[src/rtl/dmem_rmw_ctrl.sv]
`default_nettype none
// ============================================================================
// Module   : dmem_rmw_ctrl
// Purpose  : Data-memory access controller between an RV32I load/store unit
//            and a single-port synchronous word RAM without byte enables.
//            Word stores are written directly; byte/halfword stores use a
//            read-modify-write sequence; loads select the addressed lane and
//            sign- or zero-extend it.
// Ports    :
//   clk, reset       clock; asynchronous active-high reset
//   req_valid/ready  request handshake (ready only in IDLE)
//   req_we           1 = store, 0 = load
//   req_addr         byte address (DEPTH_LOG+2 bits)
//   req_size         00 byte, 01 halfword, 10 word, 11 illegal
//   req_unsigned     load zero-extend (1) / sign-extend (0)
//   req_wdata        store data, value in the low bits
//   resp_valid       one-cycle completion pulse
//   resp_err         misaligned / illegal-size flag, valid with resp_valid
//   resp_rdata       load result or written word, held until next response
//   mem_en           RAM write strobe
//   mem_addr         RAM word address, registered at accept
//   mem_di           RAM write data
//   mem_do           RAM registered read data / write echo
// Revision : 1.0 - initial release
// ============================================================================
module dmem_rmw_ctrl #(
  parameter int DEPTH_LOG = 8
) (
  input  logic                   clk,
  input  logic                   reset,
  input  logic                   req_valid,
  output logic                   req_ready,
  input  logic                   req_we,
  input  logic [DEPTH_LOG+1:0]   req_addr,
  input  logic [1:0]             req_size,
  input  logic                   req_unsigned,
  input  logic [31:0]            req_wdata,
  output logic                   resp_valid,
  output logic                   resp_err,
  output logic [31:0]            resp_rdata,
  output logic                   mem_en,
  output logic [DEPTH_LOG-1:0]   mem_addr,
  output logic [31:0]            mem_di,
  input  logic [31:0]            mem_do
);

  localparam logic [1:0] SZ_BYTE = 2'b00;
  localparam logic [1:0] SZ_HALF = 2'b01;
  localparam logic [1:0] SZ_WORD = 2'b10;
  localparam logic [1:0] SZ_ILL  = 2'b11;

  typedef enum logic [2:0] {
    IDLE = 3'd0,
    RD   = 3'd1,
    MRG  = 3'd2,
    WR   = 3'd3,
    RESP = 3'd4
  } state_t;

  state_t      state;
  logic        we_q;
  logic [1:0]  lane_q;
  logic [1:0]  size_q;
  logic        uns_q;
  logic [31:0] wdata_q;

  logic        addr_err;
  logic [31:0] merged;
  logic [31:0] extracted;

  // Insert the store value into the addressed lane of the old word.
  function automatic logic [31:0] merge_word(input logic [31:0] old_w,
                                             input logic [31:0] wd,
                                             input logic [1:0]  size,
                                             input logic [1:0]  lane);
    logic [31:0] mask;
    logic [31:0] ins;
    case (size)
      SZ_BYTE: begin
        mask = 32'h0000_00FF << {lane, 3'b000};
        ins  = {24'h0, wd[7:0]} << {lane, 3'b000};
      end
      SZ_HALF: begin
        mask = 32'h0000_FFFF << {lane[1], 4'b0000};
        ins  = {16'h0, wd[15:0]} << {lane[1], 4'b0000};
      end
      default: begin
        mask = 32'hFFFF_FFFF;
        ins  = wd;
      end
    endcase
    return (old_w & ~mask) | ins;
  endfunction

  // Select the addressed lane and extend it to 32 bits.
  function automatic logic [31:0] extract_word(input logic [31:0] w,
                                               input logic [1:0]  size,
                                               input logic [1:0]  lane,
                                               input logic        uns);
    logic [31:0] sh;
    logic [31:0] res;
    case (size)
      SZ_BYTE: begin
        sh  = w >> {lane, 3'b000};
        res = {{24{~uns & sh[7]}}, sh[7:0]};
      end
      SZ_HALF: begin
        sh  = w >> {lane[1], 4'b0000};
        res = {{16{~uns & sh[15]}}, sh[15:0]};
      end
      default: begin
        sh  = w;
        res = sh;
      end
    endcase
    return res;
  endfunction

  assign addr_err = (req_size == SZ_ILL)
                  | ((req_size == SZ_HALF) & req_addr[0])
                  | ((req_size == SZ_WORD) & (|req_addr[1:0]));

  assign merged    = merge_word(mem_do, wdata_q, size_q, lane_q);
  assign extracted = extract_word(mem_do, size_q, lane_q, uns_q);

  // Strobes decode straight from state so an asynchronous reset kills a
  // pending write immediately, before the edge that would commit it.
  assign req_ready = (state == IDLE);
  assign mem_en    = (state == WR) | ((state == MRG) & we_q);
  assign mem_di    = (state == WR) ? wdata_q : merged;

  always_ff @(posedge clk or posedge reset) begin
    if (reset) begin
      state      <= IDLE;
      we_q       <= 1'b0;
      lane_q     <= 2'b00;
      size_q     <= 2'b00;
      uns_q      <= 1'b0;
      wdata_q    <= 32'h0;
      mem_addr   <= '0;
      resp_valid <= 1'b0;
      resp_err   <= 1'b0;
      resp_rdata <= 32'h0;
    end else begin
      resp_valid <= 1'b0;
      case (state)
        IDLE: begin
          if (req_valid) begin
            we_q     <= req_we;
            lane_q   <= req_addr[1:0];
            size_q   <= req_size;
            uns_q    <= req_unsigned;
            wdata_q  <= req_wdata;
            mem_addr <= req_addr[DEPTH_LOG+1:2];
            if (addr_err) begin
              state      <= RESP;
              resp_valid <= 1'b1;
              resp_err   <= 1'b1;
              resp_rdata <= 32'h0;
            end else if (req_we && (req_size == SZ_WORD)) begin
              state <= WR;
            end else begin
              state <= RD;
            end
          end
        end
        RD: begin
          state <= MRG;
        end
        MRG: begin
          state      <= RESP;
          resp_valid <= 1'b1;
          resp_err   <= 1'b0;
          resp_rdata <= we_q ? merged : extracted;
        end
        WR: begin
          // The RAM's write echo on mem_do only appears after this edge;
          // the captured store word is exactly what it will echo.
          state      <= RESP;
          resp_valid <= 1'b1;
          resp_err   <= 1'b0;
          resp_rdata <= wdata_q;
        end
        RESP: begin
          state <= IDLE;
        end
        default: begin
          state <= IDLE;
        end
      endcase
    end
  end

endmodule
`default_nettype wire
[config.mk]
export PLATFORM = asap7
export DESIGN_NAME = dmem_rmw_ctrl
export DESIGN_NICKNAME = d
export VERILOG_FILES = /design/src/rtl/dmem_rmw_ctrl.sv
export SDC_FILE = /design/constraint.sdc
export NUM_CORES = 1
export LEC_CHECK = 0
export BUFFER_PORTS_ARGS = -buffer_cell BUFx2_ASAP7_75t_R
export CELL_PAD_IN_SITES_DETAIL_PLACEMENT = 0
export CELL_PAD_IN_SITES_GLOBAL_PLACEMENT = 1
export CORE_MARGIN = 1.2
export CORE_UTILIZATION = 47
export CORNER = BC
export DETAILED_ROUTE_END_ITERATION = 6
export HOLD_SLACK_MARGIN = 8.0
export PLACE_DENSITY_LB_ADDON = 0.1
export SYNTH_ARGS = -nofsm -noshare
export SYNTH_HDL_FRONTEND = slang
export SYNTH_SLANG_ARGS = --single-unit
[constraint.sdc]
# times in ps, capacitances in fF
create_clock -name clk -period 307 [get_ports clk]
set_clock_uncertainty 10 [all_clocks]
set_input_delay 30.7 -clock clk [delete_from_list [all_inputs] [get_ports clk]]
set_output_delay 30.7 -clock clk [all_outputs]
set_load 5 [all_outputs]
==> Yosys cells after proc, flatten, opt, wreduce, memory -nomap -nowiden <==
Cells that the tools add are included.
{ "totals": {"regBits": 83, "out_inout_bits": 76, "input_bits": 81} }
{ "op_classes": {"n_shift": 6, "n_reduce_logical": 10, "n_eq_ne": 9, "n_mux": 18, "n_bitwise": 12} }
{ "op_table": {"columns": ["op", "count"], "rows": [
  ["case mux 32 bit (2 select lines)", 3],
  ["2-to-1 mux 32 bit", 4],
  ["case mux 32 bit (3 select lines)", 1],
  ["bitwise AND 32 bit", 1],
  ["NOT 32 bit", 1],
  ["bitwise OR 32 bit", 1],
  ["left shift 16 x 5 -> 32 bit", 1],
  ["left shift 16 x 5 -> 32 bit (first input constant)", 1],
  ["left shift 8 x 5 -> 32 bit", 1],
  ["left shift 8 x 5 -> 32 bit (first input constant)", 1],
  [">> shifter 32 x 5 -> 16 bit", 1],
  [">> shifter 32 x 5 -> 8 bit", 1],
  ["case mux 3 bit (3 select lines)", 1],
  ["== test 3 x 2 -> 1 bit (second input constant)", 2],
  ["2-to-1 mux 3 bit", 2],
  ["AND reduction 3 bit", 2],
  ["bitwise AND 1 bit", 5],
  ["== test 2 x 1 -> 1 bit (second input constant)", 2],
  ["== test 2 bit (second input constant)", 2],
  ["2-to-1 mux 1 bit", 4],
  ["case mux 1 bit (2 select lines)", 2],
  ["OR reduction 2 bit", 2],
  ["== test 3 x 1 -> 1 bit (second input constant)", 1],
  ["logical NOT 3 bit", 1],
  ["10 further kinds", 12]
]} }

==> Depth between registers and ports, before layout <==
Gate-level depths: netlist of run 1.
{ "depth": {"depth_word": 7, "ltp_mapped": 7, "ltp_nobuf": 6} }

==> Worst setup path before layout of run 1 <==
No wires, ideal clock.
{ "synth_path": {"path_kind": "register to output", "startpoint": "register size_q[0]", "endpoint": "output port mem_di[5]", "path_stages_with_launch": 7, "path_buffers": 2, "slack_ps": 80.3, "arrival_time_ps": 186.0, "path_cell_list": "DFFASRHQNx1 BUFx3 AO21x1 AND3x1 BUFx2 AND2x2 AO21x1"} }
{ "synth_via": {"elab_chain_cells": 6} }
{ "synth_lines": {"columns": ["element", "line_no", "source"], "rows": [
  ["from (decl)", "63", "logic [1:0] size_q;"],
  ["from (signal assigned)", "151", "size_q <= req_size;"],
  ["== test 2 x 1 -> 1 bit / logical NOT 2 bit (equally long branches)", "78", "case (size)"],
  ["case mux 32 bit (2 select lines)", "78", null],
  ["NOT 32 bit", "92", "return (old_w & ~mask) | ins;"],
  ["bitwise AND 32 bit", "92", null],
  ["bitwise OR 32 bit *", "92", null],
  ["2-to-1 mux 32 bit *", "130", "assign mem_di = (state == WR) ? wdata_q : merged;"],
  ["to (decl)", "43", "output logic [31:0] mem_di,"]
]} }
Mark *: on every way between the ends. The rest lies on a longest branch, timed or not.

==> Worst setup path after layout of run 1 <==
{ "layout_path": {"startpoint": "register state[2]", "endpoint": "output port mem_di[17]"} }
{ "layout_via": {"elab_chain_cells": 2} }
{ "layout_lines": {"columns": ["element", "line_no", "source"], "rows": [
  ["from (decl)", "60", "state_t state;"],
  ["from (signal assigned)", "134", "state <= IDLE;"],
  ["from (signal assigned)", "156", "state <= RESP;"],
  ["from (signal assigned)", "161", "state <= WR;"],
  ["== test 3 x 2 -> 1 bit", "130", null],
  ["2-to-1 mux 32 bit", "130", null]
]} }
Every way passes these cells.

==> results of run 1 <==
-- flip-flops by register name, summed over array words and instances, names as in the netlist --
name	count
lane_q	2
mem_addr	8
resp_err	1
resp_rdata	32
resp_valid	1
size_q	2
state	3
uns_q	1
wdata_q	32
we_q	1
-- cells by family (layout without fill, tap and decap cells) --
kind of cell	after synthesis	count (layout)	share of synthesized area [%]
AO/OA/AOI/OAI	302	302	41.0
buffers and inverters	140	443	9.31
flip-flops	83	83	36.3
other	1	83	0.0504
AND/OR/NAND/NOR	130	130	13.4
-- worst reg2reg max path: stages, from the launching register on --
cell and delay (ps):
DFFASRHQNx1 49, BUFx3 17, BUFx3 12, AND3x1 20, BUFx3 30, NAND2x2 11
BUFx3 34, NAND2x1 46, OA21x2 18, BUFx2 13
-- metal layers --
layer	global-route usage (%)	wire length, um	part of all wire [%]	up-vias
M1	-	-	-	3013
M2	27.6	932	36	4410
M3	24.2	1250	48	704
M4	3.51	308	12	107
M5	3.62	107	4.1	0
M6	0	0	0	0
M7	0	0	0	-
-- cell usage in the layout (no fill, tap or decap), types with 2 or more instances in the layout --
| cell | n |
|---|---|
| INVx5 | 2 |
| TIEHIx1 | 83 |
| OA222x2 | 6 |
| AO21x2 | 2 |
| OAI21x1 | 10 |
| OA33x2 | 8 |
| INVx1 | 86 |
| OA22x2 | 19 |
| AND3x1 | 10 |
| BUFx4 | 9 |
| OA31x2 | 2 |
| AO222x2 | 2 |
| AO221x1 | 20 |
| AO21x1 | 54 |
| AOI22x1 | 24 |
| BUFx2 | 302 |
| AND2x2 | 42 |
| BUFx6f | 3 |
| NAND2x2 | 2 |
| DFFASRHQNx1 | 83 |
| AOI21x1 | 30 |
| NAND2x1 | 50 |
| BUFx3 | 30 |
| OA21x2 | 87 |
| OA211x2 | 16 |
| OR3x1 | 14 |
| INVx4 | 4 |
| OAI22x1 | 6 |
| NOR2x1 | 5 |
| AO22x1 | 14 |
-- metrics by stage --
step                std cells  setup TNS (ps)  power, mW  setup slack (ps)  area (um2)
CTS                      1134               0       2.64              6.03         116
global placement          960               0       2.26              49.2         102
detailed placement        960               0       2.27              44.9         102
finish                   1139           -1.73       2.67             -1.73         117
floorplan                 738               0       1.94              80.3        90.4
global route             1139         -0.0979       2.75           -0.0979         117
-- layout make-up --
class / instances / area [um2]
tie cells: 83 / 3.63
clock buffers: 9 / 0.919
well taps: 98 / 2.86
multi-input cells: 432 / 47.3
clock inverters: 7 / 1.12
flip-flops and latches: 83 / 31.5
fillers: 1026 / 61.7
inverters: 89 / 3.99
repair buffers: 338 / 25.6
-- repair_timing --
item / in CTS / in global routing
endpoints found under the setup margin: 15 / 15
pin swaps: 0 / 2
hold endpoints to repair: 97 / 1
gates cloned: 0 / 1
gates resized for setup: 0 / 18
setup buffers: 5 / 3
hold buffers: 153 / 1
-- power by group --
| part | switching (mW) | total, mW | internal (mW) |
|---|---|---|---|
| Sequential | 0.157 | 0.743 | 0.586 |
| Combinational | 0.907 | 1.66 | 0.757 |
| Clock | 0.170 | 0.259 | 0.0886 |
| Total | 1.23 | 2.67 | 1.43 |
-- path summary, 6_finish.rpt --
check	slack, ps	to	startpoint	cells after the start
min	10	resp_rdata[4]	mem_do[4]	5
min in group asynchronous	11	resp_rdata[28]	reset	4
max	-2	mem_di[17]	state[2]	6
max in group asynchronous	194	resp_rdata[7]	reset	5
min reg2reg	28	resp_rdata[6]	resp_rdata[6]	1
max reg2reg	33	wdata_q[12]	state[2]	9
==> impl_metrics.json, run 1 <==
{
  "clockBufferDepth": 2,
  "layout.nets": 1117,
  "worstPathBufferInverterCount": 3,
  "drtIter0Drc": 216,
  "clk_latency_ps": 51,
  "grt_max_degree": 59,
  "worstPathCellList": "INVx1 -> OR3x2 -> BUFx10 -> AND3x1 -> AOI21x1 -> BUFx2",
  "synth_area_leaders": "DFFASRHQNx1, OA21x2, AO21x1",
  "gp_congestion": 0.601,
  "ys_types": 36,
  "fmax_mhz": 3240,
  "avgSynthCellArea_um2": 0.132,
  "clk_pin_slew_ps": 22,
  "maxCapViolations": 0,
  "grt_first_pass_wirelength_mm": 4.02,
  "clkSinkCount": 83,
  "endpoint_kind": "output pin",
  "htreeDepth": 3,
  "cp_slowest_cell": "DFFASRHQNx1",
  "grt_pass1_vias": 7735,
  "power_leakage_nw": 59.5,
  "drv_slew": 0,
  "critical_path_class": "flop to output pin",
  "num_vias": 8234,
  "start_util_pct": 48.6,
  "viasPerCell": 7.23,
  "failed_checks": "negative setup slack",
  "powerDensity_nw_per_um2": 22800,
  "cts_tree": "done",
  "rows": 49,
  "synth_top_area_share_pct": 36.3,
  "drtPass1Iterations": 4,
  "dp_hpwl_mm": 1.84,
  "holdWs_ps": 10.1,
  "ys_ff_latch": 83,
  "vdd_ir_drop_max_uv": 5700,
  "wl_mm": 2.60,
  "io_buffers": 156,
  "start_kind": "flop",
  "period_needed_ps": 309,
  "status": "finished with violations",
  "worst_pin_slew_ps": 134,
  "period_share_pct": 101,
  "worstPathMaxFanout": 44,
  "antenna_cells": 0,
  "synth_common_cells": "INVx1, OA21x2, DFFASRHQNx1",
  "fin_ws_ps": -1.73,
  "synthCells": 656,
  "num_io_pins": 157,
  "yosysWarningCount": 1,
  "slew_headroom_pct": 58.2,
  "overflow": 0,
  "hold_class": "input port to flop",
  "final_util_pct": 65.5,
  "arrival_ps": 268,
  "die_area_um2": 256,
  "fp.dieH_um": 16.0,
  "core_um2": 179,
  "wl_per_cell_um": 2.28,
  "area_delta_synth_final_pct": 34.7,
  "cts_made_buffers": 9,
  "slowest_delay_ps": 49,
  "required_ps": 266,
  "ctsRootBufferMaster": "BUFx4",
  "yosysTopAreaCell": "DFFASRHQNx1",
  "synth_area_um2": 86.8,
  "finalHoldViolations": 0,
  "remaining_drc_errors": 0,
  "seq_area_frac_synth_pct": 36.3,
  "finalSetupViolCount": 1,
  "layout-drive-gt1-share_pct": 52.6,
  "die_w_um": 16.0,
  "cp_top_family": "simple AND/OR/NAND/NOR gates",
  "ys.flop_type": "DFFASRHQNx1",
  "grt_usage_pct": 12.1,
  "synth_async_sr_flop_share_pct": 100,
  "ant_nets": 0
}
Note: power is estimated with default switching activity, not from simulation.
==> run 2, diff against run 1 <==
- RECOVER_POWER: unset -> 25
==> impl_metrics.json, run 2 (synthesis gave the netlist of run 1 again) <==
{
  "final_util_pct": 65.4,
  "htreeDepth": 3,
  "pre_cts_ws_ps": 44.9,
  "power_leakage_nw": 59.4,
  "wl_per_cell_um": 2.28,
  "num_io_pins": 157,
  "area_delta_synth_final_pct": 34.6,
  "fillCellCount": 1028,
  "worstHoldPathCells": 5,
  "dp_hpwl_mm": 1.84,
  "final_cell_mix": "BUFx2, INVx1, OA21x2, DFFASRHQNx1, TIEHIx1",
  "grt_first_pass_wirelength_mm": 4.02,
  "hold_class": "input port to flop",
  "top_regs": "resp_rdata (32), wdata_q (32), mem_addr (8)",
  "io_buffers": 156,
  "wl_m3_mm": 1.25,
  "fin_area_um2": 117,
  "post-place-cells": 960,
  "fp.dieH_um": 16.0,
  "vdd_ir_drop_max_uv": 5700,
  "worstPathCellList": "INVx1 -> OR3x2 -> BUFx10 -> AND3x1 -> AOI21x1 -> BUFx2",
  "layout-drive-gt1-share_pct": 52.5,
  "clk_latency_ps": 51,
  "powerDensity_nw_per_um2": 22800,
  "gp_congestion": 0.601,
  "fin_ws_ps": -1.72,
  "layout.nets": 1117,
  "drtIter0Drc": 216,
  "finalHoldViolations": 0,
  "grt_pass1_vias": 7735,
  "period_needed_ps": 309,
  "cts_tree": "done",
  "die_w_um": 16.0,
  "wl_m2_um": 932,
  "clk_pin_slew_ps": 22,
  "antenna_cells": 0,
  "clkSinkCount": 83,
  "fin_cells": 1139,
  "top_layer_used": "M5",
  "grt_usage_pct": 12.1,
  "cts_made_buffers": 9,
  "critical_path_class": "flop to output pin",
  "failed_checks": "negative setup slack",
  "endpoint_kind": "output pin",
  "final_common_cell": "BUFx2",
  "worst_pin_slew_ps": 238,
  "finalSetupViolCount": 1,
  "remaining_drc_errors": 0,
  "ctsRootBufferMaster": "BUFx4",
  "ff2ff_path_depth": 9,
  "worstPathMaxFanout": 44,
  "maxCapViolations": 0,
  "wl_m4_um": 308,
  "overflow": 0,
  "wl_mm": 2.60,
  "die_area_um2": 256,
  "slew_headroom_pct": 25.7,
  "start_util_pct": 48.6,
  "placed_area_um2": 102,
  "holdWs_ps": 10.1,
  "drtPass1Iterations": 4,
  "cp_slowest_cell": "DFFASRHQNx1",
  "slowest_delay_ps": 49,
  "finalPower_mw": 2.67,
  "core_um2": 179,
  "required_ps": 266,
  "status": "finished with violations",
  "rows": 49,
  "num_vias": 8229,
  "start_kind": "flop",
  "grt_max_degree": 59,
  "arrival_ps": 268,
  "ant_nets": 0,
  "period_share_pct": 101,
  "drv_slew": 0,
  "viasPerCell": 7.22,
  "clockBufferDepth": 2,
  "setup_tns_ps": -1.72,
  "fmax_mhz": 3240
}
## run 2: cell type report
type	instances	area (um2)	share of cell area (%)
sequential	83	31.5	26.9
clock buffer	9	0.919	0.786
tie	83	3.63	3.11
clock inverter	7	1.12	0.961
multi-input combinational	432	47.3	40.5
timing repair buffer	338	25.6	21.9
tap	98	2.86	2.45
inverter	89	3.98	3.41
## run 2: layer usage
layer	vias up	track usage [%]
M2	4406	27.6
M5	0	3.62
M4	107	3.51
M7	-	0
M6	0	0
M3	703	24.2
M1	3013	-
## run 2: worst paths after layout
kind                               start              to  slack (ps)
hold / removal                 mem_do[4]   resp_rdata[4]          10
min in group asynchronous          reset  resp_rdata[28]          44
setup / recovery                state[2]      mem_di[17]          -2
hold reg to reg            resp_rdata[6]   resp_rdata[6]          28
max in group asynchronous          reset   resp_rdata[7]         101
setup reg to reg                state[2]     wdata_q[12]          33
## run 2: critical path, delay by kind of cell, from the launching register on
family                 cells  cell delay (ps)
and+or+nand+nor            2               60
DFF                        1               49
AOI/OAI and AO/OA          1               10
buffers and inverters      3               59
## run 2: repair_timing
action	4_1_cts	5_1_grt
endpoints found under the setup margin	15	15
resized for setup	0	18
hold buffers	153	1
hold endpoints to repair	97	1
pin swaps	0	2
gates cloned	0	1
setup buffers	5	3
## run 2: report_power, final
part           total [mW]  leakage (nW)  switching, mW  internal, mW
clock network       0.259          1.24          0.170        0.0886
logic                1.66          48.3          0.907         0.757
registers           0.744          9.84          0.157         0.586
